===== src/rtl/melody_player_if.sv =====
// Control and note bus between the tune sequencer and its neighbours.
// The host drives play/stop/loop. The sequencer drives the note bus and the status outputs.
interface melody_player_if;
    logic       play;
    logic       stop;
    logic       loop;
    logic [7:0] note;
    logic       busy;
    logic       done;
    logic [3:0] addr;

    modport master (output play, stop, loop, input note, busy, done, addr);
    modport slave  (input play, stop, loop, output note, busy, done, addr);
endinterface


===== src/rtl/melody_player.sv =====
// Fixed-table tune sequencer: plays one-hot notes for dur*TICK_DIV cycles each.
// A GAP_CYCLES silence follows every note. All outputs come straight from registers.
module melody_player #(
    parameter int TICK_DIV   = 62500,
    parameter int GAP_CYCLES = 5000
) (
    input logic             clk,
    input logic             rst,
    melody_player_if.slave  bus
);
    localparam int TW = (TICK_DIV > 1) ? $clog2(TICK_DIV) : 1;
    localparam int GW = (GAP_CYCLES > 0) ? $clog2(GAP_CYCLES + 1) : 1;
    localparam logic [TW-1:0] TICK_LAST = TW'(TICK_DIV - 1);
    localparam logic [GW-1:0] GAP_LAST  = GW'((GAP_CYCLES > 0) ? GAP_CYCLES - 1 : 0);

    typedef enum logic [1:0] {S_IDLE, S_LOAD, S_PLAY, S_GAP} state_t;

    state_t        state_q;
    logic [7:0]    note_q, lnote_q;
    logic          busy_q, done_q;
    logic [3:0]    addr_q, dur_q, unit_q;
    logic [TW-1:0] tick_q;
    logic [GW-1:0] gap_q;

    logic [7:0]    rom_w, ent_note;
    logic [3:0]    code_w, ent_dur, unit_d, addr_d;
    logic          ent_end;
    logic [TW-1:0] tick_d;
    logic [GW-1:0] gap_d;

    // Each table word is {code, duration}: C C G G A A G F F E E D D C, then end markers.
    always_comb begin
        rom_w = 8'hF0;
        case (addr_q)
            4'd0:  rom_w = 8'h12;
            4'd1:  rom_w = 8'h12;
            4'd2:  rom_w = 8'h52;
            4'd3:  rom_w = 8'h52;
            4'd4:  rom_w = 8'h62;
            4'd5:  rom_w = 8'h62;
            4'd6:  rom_w = 8'h54;
            4'd7:  rom_w = 8'h42;
            4'd8:  rom_w = 8'h42;
            4'd9:  rom_w = 8'h32;
            4'd10: rom_w = 8'h32;
            4'd11: rom_w = 8'h22;
            4'd12: rom_w = 8'h22;
            4'd13: rom_w = 8'h14;
            default: rom_w = 8'hF0;
        endcase
    end

    always_comb begin
        code_w   = rom_w[7:4];
        ent_end  = (code_w == 4'd15);
        ent_dur  = (rom_w[3:0] == 4'd0) ? 4'd1 : rom_w[3:0];
        ent_note = 8'd0;
        if (code_w >= 4'd1 && code_w <= 4'd8)
            ent_note = 8'b1 << (code_w - 4'd1);
        unit_d = unit_q + 4'd1;
        tick_d = tick_q + 1'b1;
        gap_d  = gap_q + 1'b1;
        addr_d = addr_q + 4'd1;
    end

    always_ff @(posedge clk) begin
        if (rst || bus.stop) begin
            state_q <= S_IDLE;
            note_q  <= 8'd0;
            lnote_q <= 8'd0;
            busy_q  <= 1'b0;
            done_q  <= 1'b0;
            addr_q  <= 4'd0;
            dur_q   <= 4'd0;
            unit_q  <= 4'd0;
            tick_q  <= '0;
            gap_q   <= '0;
        end else begin
            done_q <= 1'b0;
            case (state_q)
                S_IDLE: begin
                    if (bus.play) begin
                        addr_q  <= 4'd0;
                        busy_q  <= 1'b1;
                        state_q <= S_LOAD;
                    end
                end
                S_LOAD: begin
                    if (ent_end) begin
                        if (bus.loop) begin
                            addr_q <= 4'd0;
                        end else begin
                            busy_q  <= 1'b0;
                            done_q  <= 1'b1;
                            state_q <= S_IDLE;
                        end
                    end else begin
                        lnote_q <= ent_note;
                        note_q  <= ent_note;
                        dur_q   <= ent_dur;
                        unit_q  <= 4'd0;
                        tick_q  <= '0;
                        state_q <= S_PLAY;
                    end
                end
                S_PLAY: begin
                    if (tick_q == TICK_LAST) begin
                        tick_q <= '0;
                        unit_q <= unit_d;
                        if (unit_d == dur_q) begin
                            note_q <= 8'd0;
                            unit_q <= 4'd0;
                            gap_q  <= '0;
                            if (GAP_CYCLES == 0) begin
                                addr_q  <= addr_d;
                                state_q <= S_LOAD;
                            end else begin
                                state_q <= S_GAP;
                            end
                        end
                    end else begin
                        tick_q <= tick_d;
                    end
                end
                S_GAP: begin
                    if (gap_q == GAP_LAST) begin
                        gap_q   <= '0;
                        addr_q  <= addr_d;
                        state_q <= S_LOAD;
                    end else begin
                        gap_q <= gap_d;
                    end
                end
                default: state_q <= S_IDLE;
            endcase
        end
    end

    assign bus.note = note_q;
    assign bus.busy = busy_q;
    assign bus.done = done_q;
    assign bus.addr = addr_q;
endmodule


===== src/flat_wrapper.sv =====
// flat-port wrapper written by rule: the top's interface ports become plain ports
module melody_player_flat 
#(
    parameter int TICK_DIV   = 62500,
    parameter int GAP_CYCLES = 5000
)
  (clk, rst, bus_play, bus_stop, bus_loop, bus_note, bus_busy, bus_done, bus_addr);
  melody_player_if bus_i ();
  input logic clk;
  input logic rst;
  input wire logic [$bits(bus_i.play)-1:0] bus_play;
  input wire logic [$bits(bus_i.stop)-1:0] bus_stop;
  input wire logic [$bits(bus_i.loop)-1:0] bus_loop;
  output wire logic [$bits(bus_i.note)-1:0] bus_note;
  output wire logic [$bits(bus_i.busy)-1:0] bus_busy;
  output wire logic [$bits(bus_i.done)-1:0] bus_done;
  output wire logic [$bits(bus_i.addr)-1:0] bus_addr;
  assign bus_i.play = bus_play;
  assign bus_i.stop = bus_stop;
  assign bus_i.loop = bus_loop;
  assign bus_note = bus_i.note;
  assign bus_busy = bus_i.busy;
  assign bus_done = bus_i.done;
  assign bus_addr = bus_i.addr;
  melody_player #(.TICK_DIV(TICK_DIV), .GAP_CYCLES(GAP_CYCLES)) u_core (.clk(clk), .rst(rst), .bus(bus_i));
endmodule

===== config.mk =====
export PLATFORM = asap7
export DESIGN_NAME = melody_player_flat
export DESIGN_NICKNAME = d
export VERILOG_FILES = /design/src/rtl/melody_player_if.sv /design/src/rtl/melody_player.sv /design/src/flat_wrapper.sv
export SDC_FILE = /design/constraint.sdc
export NUM_CORES = 1
export LEC_CHECK = 0
export BUFFER_PORTS_ARGS = -buffer_cell BUFx2_ASAP7_75t_R
export CORE_MARGIN = 1.5
export CORE_UTILIZATION = 55
export CORNER = TC
export CTS_BUF_LIST = BUFx4_ASAP7_75t_R
export DETAILED_ROUTE_END_ITERATION = 10
export PLACE_DENSITY = 0.79
export SETUP_SLACK_MARGIN = 5.0
export SYNTH_ARGS = -nofsm -noshare
export SYNTH_HDL_FRONTEND = slang
export SYNTH_SLANG_ARGS = --single-unit

===== constraint.sdc =====
# times in ps, capacitances in fF
create_clock -name clk -period 740 [get_ports clk]
set_clock_uncertainty 15 [all_clocks]
set_input_delay 37 -clock clk [delete_from_list [all_inputs] [get_ports clk]]
set_output_delay 37 -clock clk [all_outputs]
set_load 1 [all_outputs]

-- Word-level counts from Yosys, hierarchy flattened
Memory sizes are Yosys's and may differ from the RTL's. A register that Yosys moved wholly into a read port is not among the register bits.
Cells that the tools add are included.
- flip-flop bits (word level): 53
- bits in read-only memories: 96
- input bits: 5
- output and inout bits: 14
- word-level logic and storage cells: 89
- memories kept: 1
- $add $sub $neg: 5
- order comparisons: 2
- equality and inequality tests: 16
- shifts and indexed selects: 1
- muxes and demuxes: 36
- bitwise logic cells: 2
- reductions and logical operators: 17
- memories (memory ; words ; bits a word ; read ports ; clocked after memory_dff ; write ports ; line ; RTL):
    (name not given) ; 16 ; 6 ; 1 ; 1 ; 0 ; melody_player.sv:34 ; case (addr_q)
- operator list (cell ; count):
    4-bit two-way mux ; 10
    13-bit two-way mux ; 3
    16-bit two-way mux ; 2
    8-bit two-way mux ; 4
    16-bit one-hot mux with 2 select lines ; 1
    13-bit one-hot mux with 2 select lines ; 1
    16-bit by 1-bit adder with 16-bit output, second input constant ; 1
    16-bit equality test, second input constant ; 1
    8-bit one-hot mux with 2 select lines ; 1
    13-bit by 1-bit adder with 13-bit output, second input constant ; 1
    13-bit equality test, second input constant ; 1
    2-bit two-way mux ; 6
    4-bit one-hot mux with 3 select lines ; 1
    5-bit AND reduction ; 2
    4-bit by 1-bit adder with 4-bit output, second input constant ; 2
    2-bit by 1-bit inequality test with 1-bit output, second input constant ; 4
    2-bit inequality test, second input constant ; 4
    2-bit one-hot mux with 4 select lines ; 1
    4-bit one-hot mux with 2 select lines ; 1
    4-bit AND reduction ; 2
    1-bit by 4-bit left shift with 8-bit output, first input constant ; 1
    3-bit AND reduction ; 2
    2-bit nonzero test ; 3
    2-bit equality test, second input constant ; 2
    17 further kinds ; 22

-- Depth between registers and ports, before layout
Gate-level depths: netlist of run 1.
- depth in word-level cells: 5
- depth in mapped cells: 10
- mapped depth without buffers: 8

-- Worst setup path after synthesis of run 1
OpenSTA, ideal clock, no wires.
- path kind: flip-flop to flip-flop
- start: register u_core.tick_q[2]
- end: register u_core.tick_q[15]
- setup time: 18.3 ps
- arrival: 359.6 ps
- data required time: 706.7 ps
- setup slack: 347.2 ps
- stages on the path, launching flop included: 8
- buffers on the path: 0
- period minus slack after synthesis: 392.8 ps
- cells stage by stage: DFFHQNx1 > OR4x1 > OR4x1 > OR3x1 > OR5x1 > OR4x1 > XOR2x2 > AND2x2
- cells in the longest elaborated chain, start to end: 3
- elaborated cells on any way between the ends: 4
- those cells by class: add/sub: 1; eq/ne: 1; mux: 2
- ends and longest elaborated chain (what ; line ; RTL):
    start, declared ; melody_player.sv:22 ; logic [TW-1:0] tick_q;
    start signal, assigned ; melody_player.sv:122 ; tick_q <= tick_d;
    16-bit by 1-bit adder with 16-bit output / 16-bit equality test (equally long branches) ; melody_player.sv:61, melody_player.sv:107 ;
    16-bit two-way mux (*) ; melody_player.sv:107 ; if (tick_q == TICK_LAST) begin
    16-bit one-hot mux with 2 select lines (*) ; melody_player.sv:80 ; case (state_q)
Every way passes the cells marked *; elsewhere a longest branch is shown, timed or not.
A chain may end at the register's enable or synchronous reset.

-- Worst setup path after layout of run 1
- start: register u_core.state_q[0]
- end: register u_core.tick_q[15]
- cells in the longest elaborated chain, start to end: 3
- elaborated cells on any way between the ends: 6
- those cells by class: eq/ne: 3; mux: 1; reduce/logical: 2
- ends and longest elaborated chain (what ; line ; RTL):
    start, declared ; melody_player.sv:18 ; state_t state_q;
    start signal, assigned ; melody_player.sv:68 ; state_q <= S_IDLE;
    start signal, assigned ; melody_player.sv:85 ; state_q <= S_LOAD;
    start signal, assigned ; melody_player.sv:95 ; state_q <= S_IDLE;
    2-bit by 1-bit equality test with 1-bit output / 2-bit equality test (equally long branches) ; melody_player.sv:80 ;
    2-bit inequality test (no source line) / 2-bit nonzero test (equally long branches) ; - ;
    2-bit AND reduction (no source line) ; - ;
Several ways; a longest one is shown, not always the timed one.

==> results of run 1 <==
-- routing by layer --
layer  vias up  part of all wire  track usage
M1        1306                 -            -
M2        1686              0.41        0.142
M3         158              0.48        0.124
M4          18             0.089       0.0216
M5           0             0.021       0.0217
M6           0                 0            0
M7           -                 0            0
-- through the flow --
step,utilization,worst slack (ps)
after floorplan,-,347
after global placement,0.590,294
after detailed placement,0.590,286
after CTS,0.607,288
after global routing,0.607,271
final,0.607,287
-- state kept, by name, summed over array words and instances (netlist names) --
signal,flops
u_core.bus.done,1
u_core.state_q,2
u_core.bus.addr,4
u_core.rom_w,6
u_core.unit_q,4
u_core.bus.busy,1
u_core.tick_q,16
u_core.dur_q,3
u_core.gap_q,13
u_core.bus.note,8
-- synthesized netlist by cell type (12+ instances only) --
master                 n  area share
AND3x1_ASAP7_75t_R    29       0.056
OR3x1_ASAP7_75t_R     19       0.037
OAI21x1_ASAP7_75t_R   12       0.031
BUFx2_ASAP7_75t_R     15       0.024
AOI21x1_ASAP7_75t_R   12       0.031
INVx1_ASAP7_75t_R     43       0.042
AND2x2_ASAP7_75t_R    13       0.025
OR2x2_ASAP7_75t_R     12       0.023
AO21x1_ASAP7_75t_R    16       0.031
NAND2x1_ASAP7_75t_R   19       0.037
NOR2x1_ASAP7_75t_R    32       0.062
OA21x2_ASAP7_75t_R    33       0.074
DFFHQNx1_ASAP7_75t_R  58        0.37
-- cell type report --
cell class | count | area, µm²
Inverter | 45 | 2.00
Timing Repair Buffer | 19 | 1.39
Tap cell | 66 | 1.92
Fill cell | 419 | 31.6
Clock inverter | 5 | 0.292
Clock buffer | 10 | 1.02
Multi-Input combinational cell | 251 | 25.3
Sequential cell | 58 | 16.9
-- power groups by stage --
stage	combinational, W	clock [W]	sequential, W
finish	0.0000108	0.0000589	0.0000939
global route	0.0000114	0.0000624	0.0000938
detailed placement	0.0000106	0	0.0000976
CTS	0.0000108	0.0000595	0.0000939
floorplan	0.0000102	0	0.0000970
global placement	0.0000106	0	0.0000975
-- worst register-to-register path: stages, from the launching register on --
cell and delay (ps):
DFFHQNx1_ASAP7_75t_R 84, INVx1_ASAP7_75t_R 42, AND3x1_ASAP7_75t_R 74, NOR2x1_ASAP7_75t_R 58, OR5x1_ASAP7_75t_R 70, OR4x1_ASAP7_75t_R 44, XOR2x2_ASAP7_75t_R 34, AND2x2_ASAP7_75t_R 19
-- worst max path at each step --
stage / to / cells after the start / start
6_report: u_core.tick_q[15] / 7 / u_core.state_q[0]
5_1_grt: u_core.tick_q[15] / 7 / u_core.state_q[0]
4_1_cts: u_core.tick_q[15] / 7 / u_core.state_q[0]
3_5_place_dp: u_core.tick_q[15] / 7 / u_core.state_q[0]
3_3_place_gp: u_core.tick_q[15] / 7 / u_core.state_q[0]
2_1_floorplan: u_core.tick_q[15] / 7 / u_core.tick_q[2]
-- cell usage in the layout (no fill, tap or decap) --
| cell type | instances |
|---|---|
| INVx2_ASAP7_75t_R | 7 |
| NAND2x1_ASAP7_75t_R | 19 |
| BUFx2_ASAP7_75t_R | 19 |
| OAI22x1_ASAP7_75t_R | 1 |
| AOI21x1_ASAP7_75t_R | 12 |
| OR3x1_ASAP7_75t_R | 19 |
| NOR3x1_ASAP7_75t_R | 1 |
| NOR2x1_ASAP7_75t_R | 32 |
| XNOR2x2_ASAP7_75t_R | 3 |
| MAJx2_ASAP7_75t_R | 1 |
| OR4x1_ASAP7_75t_R | 9 |
| AO31x2_ASAP7_75t_R | 1 |
| AND5x1_ASAP7_75t_R | 6 |
| OAI21x1_ASAP7_75t_R | 12 |
| OA31x2_ASAP7_75t_R | 1 |
| OR2x2_ASAP7_75t_R | 12 |
| AND3x1_ASAP7_75t_R | 29 |
| DFFHQNx1_ASAP7_75t_R | 58 |
| OA21x2_ASAP7_75t_R | 33 |
| OA211x2_ASAP7_75t_R | 11 |
| AND4x1_ASAP7_75t_R | 6 |
| BUFx4_ASAP7_75t_R | 10 |
| AO21x1_ASAP7_75t_R | 16 |
| AO32x1_ASAP7_75t_R | 1 |
| AOI211x1_ASAP7_75t_R | 3 |
| AND2x2_ASAP7_75t_R | 13 |
| OR5x1_ASAP7_75t_R | 7 |
| XOR2x2_ASAP7_75t_R | 2 |
| INVx1_ASAP7_75t_R | 43 |
| XNOR2x1_ASAP7_75t_R | 1 |
-- cells by family (layout without fill, tap and decap cells) --
| logic type | after synthesis | in the layout |
|---|---|---|
| DFF | 58 | 58 |
| xor gates and xnor gates | 6 | 6 |
| buffers and inverters | 60 | 79 |
| adders and majority gates | 1 | 1 |
| AOI/OAI and AO/OA | 91 | 91 |
| and+or+nand+nor | 153 | 153 |
-- repair_timing --
item	CTS	global route
hold buffers	1	0
endpoints found under the hold margin	1	0
endpoints found under the setup margin	0	0
==> qor.yml, run 1 <==
outcome:
  run_status: "complete, no violations"
setup_path:
  timing.critical_path.max_delay_family: "simple AND/OR/NAND/NOR gates"
  slowest_delay_ps: 84
  timing.critical_path.arrival_ps: 486
  crit_path_cell_trace: "INVx1 > AND3x1 > NOR2x1 > OR5x1 > OR4x1 > XOR2x2 > AND2x2"
  reg2reg_capture_point: "u_core.tick_q[15]"
  critical-path-slowest-cell: "DFFHQNx1_ASAP7_75t_R"
  critPathCaptureType: "flop"
  rr_startpoint: "u_core.state_q[0]"
  timing.critical_path.required_ps: 773
  timing.reg2reg.setup_slack_ps: 287
  cp_num_buf_inv: 1
  criticalPathCategory: "reg2reg"
  maximum_fanout_count_along_the_critical_path: 13
  ff2ff_path_depth: 7
  startpoint_type: "flop"
place:
  post_dp_cell_area_um2: 47.4
  place.detailed.hpwl_um: 546
  post-place-cells: 438
  port-buffer-count: 18
  gp_routability_congestion: 0.514
routing:
  ant_nets: 0
  detail_route.vias_per_cell: 6.98
  m4RoutedLength_um: 66
  drt-pass1-iter-count: 3
  drt_iter0_drc: 43
  vias: 3168
  wl_m3_um: 359
  m2_length_um: 303
  drc_errors: 0
  detail_route.wirelength_um: 745
  avgRoutedWirePerCell_um: 1.64
cells_and_area:
  fin_area_um2: 48.8
  fin_nets: 389
  final_cell_count_no_fill: 454
  drive_above_1_share: 0.291
  antenna_cells: 0
  syn2layout_area_growth_pct: 7.80
pwr:
  power.ir.vdd_worst_mv: 0.804
  share_comb_of_total_power: 0.066
  p_total_w: 0.000164
  share_clk_of_total_power: 0.360
  p_switching_w: 0.0000407
  swShare: 0.249
  seq_power_share: 0.574
  power_leakage_nw: 44.9
  internal-power_w: 0.000123
  cellPowerDensity_nw_per_um2: 3350
floorplan:
  core-area_um2: 80.4
  num_rows: 33
  boundaryPins: 19
  die-width_um: 12.1
  chipHeight_um: 12.1
  floorplan.initialDensity: 0.563
  die_footprint_um2: 146
sta:
  hold_ws_ps: 4.38
  achievable-frequency_ghz: 2.21
  rsz_0062_raised_after_global_routing: "false"
  finalSetupViolCount: 0
  finalWorstPathRequiredPeriod_ps: 453
  final-hold-violation-count: 0
  maxSlewViolCount: 0
  worst_slew_margin_rel: 0.499
  final_min_period_over_clock_period: 0.612
  max_slew.worst_pin.slew_ps: 160
  tns_ps: 0
synth:
  compound_cell_area_share_of_the_yosys_netlist: 0.223
  synth_top_flop_cell: "DFFHQNx1_ASAP7_75t_R"
  post_synth_num_cell_types: 29
  yosys_warnings: 1
  syn_nets: 374
  synthesized_area_fraction_occupied_by_and_or_nand_nor_cells: 0.311
  netlist_area_um2: 45.3
  synthCells: 369
  async_flop_share: 0
  synth_comb_area_leader: "simple AND/OR/NAND/NOR gates"
  postSynthRegisterBits: 58
  synth_xor_area_frac: 0.0216
  syn_area_per_cell_um2: 0.123
  synth_fa_ha_area_frac: 0.00290
  seq_area_frac_synth: 0.374
grt:
  overflow: 0
  grt_max_degree: 24
  grt.total_usage: 0.0635
  first_global_vias: 2877
  wire_length_of_the_first_global_routing_pass_um: 1260
flow_run:
  cap_viol_max_count: 0
clocking:
  ctsLongestPathBuffers: 2
  cts_inserted_buffers: 9
  clock_sinks: 58
  postCtsSetupRepairBufs: 0
  clock_tree.htree_level_count: 3
  tritoncts: "done"
  cts-root-buf: "BUFx4_ASAP7_75t_R"
  clkLatencyLatePin_ps: 61
  cts.reportedPaths.clkPinSlew_ps: 19
  cts_resized: 0
worst_hold_path:
  whs_endpoint: "u_core.bus.done"
  hold_path.class: "in2reg"
  hold_crit_start: "bus_loop"
  whs_path_depth: 4
(Power assumes the default switching activity.)
==> inputs of run 2 (changes only) <==
Settings changed: ABC_AREA from default to 1.
Clock period 740 ps to 443 ps, I/O delays scaled along.
==> run 2 against run 1 <==
Compared with the run above:
- register-to-register slack got worse by 240 ps
- first-iteration DRC count increased by 130%
- non-clock buffer count increased by 5
- utilization increased by 0.39 points
==> qor.yml, run 2 <==
outcome:
  run_status: "complete, no violations"
cells_and_area:
  final_cell_count_no_fill: 527
  registers.top_by_ff_count: "u_core.tick_q"
  final.fill_count: 503
  drive_above_1_share: 0.210
  area_taken_by_multi_input_logic_gates_um2: 29.9
  area.sequential_um2: 16.9
  final_cell_mix: "68 x INVx1_ASAP7_75t_R, 58 x DFFHQNx1_ASAP7_75t_R, 50 x NAND2x1_ASAP7_75t_R"
  fin_nets: 457
  finish.utilization: 0.611
  antenna_cells: 0
  largest_reg_flops: 16
  syn2layout_area_growth_pct: 8.71
  final_common_cell: "INVx1_ASAP7_75t_R"
setup_path:
  reg2reg_capture_point: "u_core.bus.note[2]"
  rr_startpoint: "u_core.state_q[0]"
  timing.reg2reg.setup_slack_ps: 52
  criticalPathCategory: "reg2reg"
  critPathCaptureType: "flop"
  startpoint_type: "flop"
  timing.critical_path.arrival_ps: 430
  timing.critical_path.required_ps: 482
  maximum_fanout_count_along_the_critical_path: 17
  ff2ff_path_depth: 8
floorplan:
  core-area_um2: 90.8
  die-width_um: 12.6
  num_rows: 35
  die_footprint_um2: 160
  boundaryPins: 19
  floorplan.initialDensity: 0.562
  chipHeight_um: 12.6
synth:
  seq_area_frac_synth: 0.331
  synth.area.top_cells: "DFFHQNx1_ASAP7_75t_R 33%, OAI21x1_ASAP7_75t_R 9.8%, NAND2x1_ASAP7_75t_R 8.6%, NOR2x1_ASAP7_75t_R 7.7%, AOI21x1_ASAP7_75t_R 6.4%"
  netlist_area_um2: 51.1
  synthCells: 427
  synth_top_flop_cell: "DFFHQNx1_ASAP7_75t_R"
  post_synth_num_cell_types: 33
  post-synth-top-count-cell: "INVx1_ASAP7_75t_R"
  syn_area_per_cell_um2: 0.120
  yosys.area.top_type: "DFFHQNx1_ASAP7_75t_R"
  yosys_warnings: 1
  async_flop_share: 0
  postSynthRegisterBits: 58
  syn_nets: 432
  synth.cells.most_frequent: "68 x INVx1_ASAP7_75t_R, 58 x DFFHQNx1_ASAP7_75t_R, 50 x NAND2x1_ASAP7_75t_R, 45 x NOR2x1_ASAP7_75t_R, 43 x OAI21x1_ASAP7_75t_R"
  synth_top_area_share: 0.331
routing:
  vias: 3317
  maxUsedRoutingLayer: "M5"
  detail_route.vias_per_cell: 6.29
  drc_errors: 0
  m2_length_um: 329
  drt-pass1-iter-count: 3
  wl_m3_um: 394
  detail_route.wirelength_um: 780
  m4RoutedLength_um: 40
  ant_nets: 0
  drt_iter0_drc: 98
  avgRoutedWirePerCell_um: 1.48
place:
  dpl_worst_slack_ps: 56.4
  gp_routability_congestion: 0.558
  port-buffer-count: 18
  place.detailed.hpwl_um: 609
  post-place-cells: 510
sta:
  max_slew.worst_pin.slew_ps: 125
  final-hold-violation-count: 0
  worst_slew_margin_rel: 0.610
  achievable-frequency_ghz: 2.56
  maxSlewViolCount: 0
  final_min_period_over_clock_period: 0.883
  tns_ps: 0
  rsz_0062_raised_after_global_routing: "false"
  finalWorstPathRequiredPeriod_ps: 391
  finalSetupViolCount: 0
  worst_slack_ps: 52.0
clocking:
  tritoncts: "done"
  cts_inserted_buffers: 9
  clkLatencyLatePin_ps: 62
  clock_sinks: 58
  cts-root-buf: "BUFx4_ASAP7_75t_R"
  cts.reportedPaths.clkPinSlew_ps: 20
  clock_tree.htree_level_count: 3
  ctsLongestPathBuffers: 2
pwr:
  share_clk_of_total_power: 0.353
  power.ir.vdd_worst_mv: 1.62
  internal-power_w: 0.000210
  swShare: 0.287
  p_switching_w: 0.0000848
  seq_power_share: 0.535
  share_comb_of_total_power: 0.112
  power_leakage_nw: 48.5
  cellPowerDensity_nw_per_um2: 5320
worst_hold_path:
  hold_crit_start: "bus_loop"
  hold_path.class: "in2reg"
  whs_endpoint: "u_core.bus.done"
  whs_path_depth: 4
flow_run:
  cap_viol_max_count: 0
grt:
  first_global_vias: 3089
  grt.total_usage: 0.0617
  grt_max_degree: 26
  wire_length_of_the_first_global_routing_pass_um: 1340
  overflow: 0
[run 2: worst max-delay path by stage]
stage,startpoint,endpoint,cells after the start
2_1_floorplan,u_core.state_q[0],u_core.rom_w[1],11
3_3_place_gp,u_core.gap_q[0],u_core.rom_w[4],10
3_5_place_dp,u_core.gap_q[0],u_core.rom_w[4],10
4_1_cts,u_core.state_q[0],u_core.bus.note[2],8
5_1_grt,u_core.state_q[0],u_core.bus.note[1],8
6_report,u_core.state_q[0],u_core.bus.note[2],8
[run 2: cell families after synthesis]
kind of cell	Yosys count	synth area share
and+or+nand+nor	170	0.314
AOI/OAI and AO/OA	102	0.230
buffers and inverters	84	0.0834
DFF	58	0.331
xor gates and xnor gates	13	0.0411
[run 2: worst max-delay path: stages (launching register included)]
cell and delay [ps]:
DFFHQNx1_ASAP7_75t_R 84, INVx4_ASAP7_75t_R 20, NOR2x2_ASAP7_75t_R 23, INVx1_ASAP7_75t_R 33
AO21x1_ASAP7_75t_R 42, NAND2x2_ASAP7_75t_R 53, NOR2x1_ASAP7_75t_R 64, NAND2x1_ASAP7_75t_R 29
OAI21x1_ASAP7_75t_R 14
[run 2: cell type report]
type                       instances  share of cell area
tap                               70              0.0368
sequential                        58               0.305
timing repair buffer              24              0.0328
clock inverter                     6             0.00735
clock buffer                      10              0.0184
inverter                          74              0.0615
multi-input combinational        285               0.538
[run 2: per-layer routing]
metal,track usage,vias to the layer above
M2,0.141,1771
M7,0,-
M5,0.0174,0
M3,0.124,106
M6,0,0
M1,-,1423
M4,0.0172,17
[run 2: per-stage QoR]
step                      cell area (µm²)  power, W  hold WS, ps
final                                55.5  0.000295         6.95
after global routing                 55.5  0.000303         4.74
after CTS                            55.5  0.000297         5.80
after detailed placement             54.0  0.000198         37.1
after global placement               54.0  0.000197         36.8
after floorplan                      51.1  0.000194         26.9
[run 2: what timing repair did]
item | in CTS | in global routing
hold buffers | 1 | 0
endpoints found under the hold margin | 3 | 0
setup buffers | 0 | 0
gates resized for setup | 0 | 0
[run 2: power by group through the flow]
stage	registers [W]	clock network [W]	logic, W
3_3_place_gp	0.000164	0	0.0000329
3_5_place_dp	0.000164	0	0.0000331
2_1_floorplan	0.000164	0	0.0000302
5_1_grt	0.000158	0.000110	0.0000346
4_1_cts	0.000158	0.000106	0.0000333
6_report	0.000158	0.000104	0.0000331
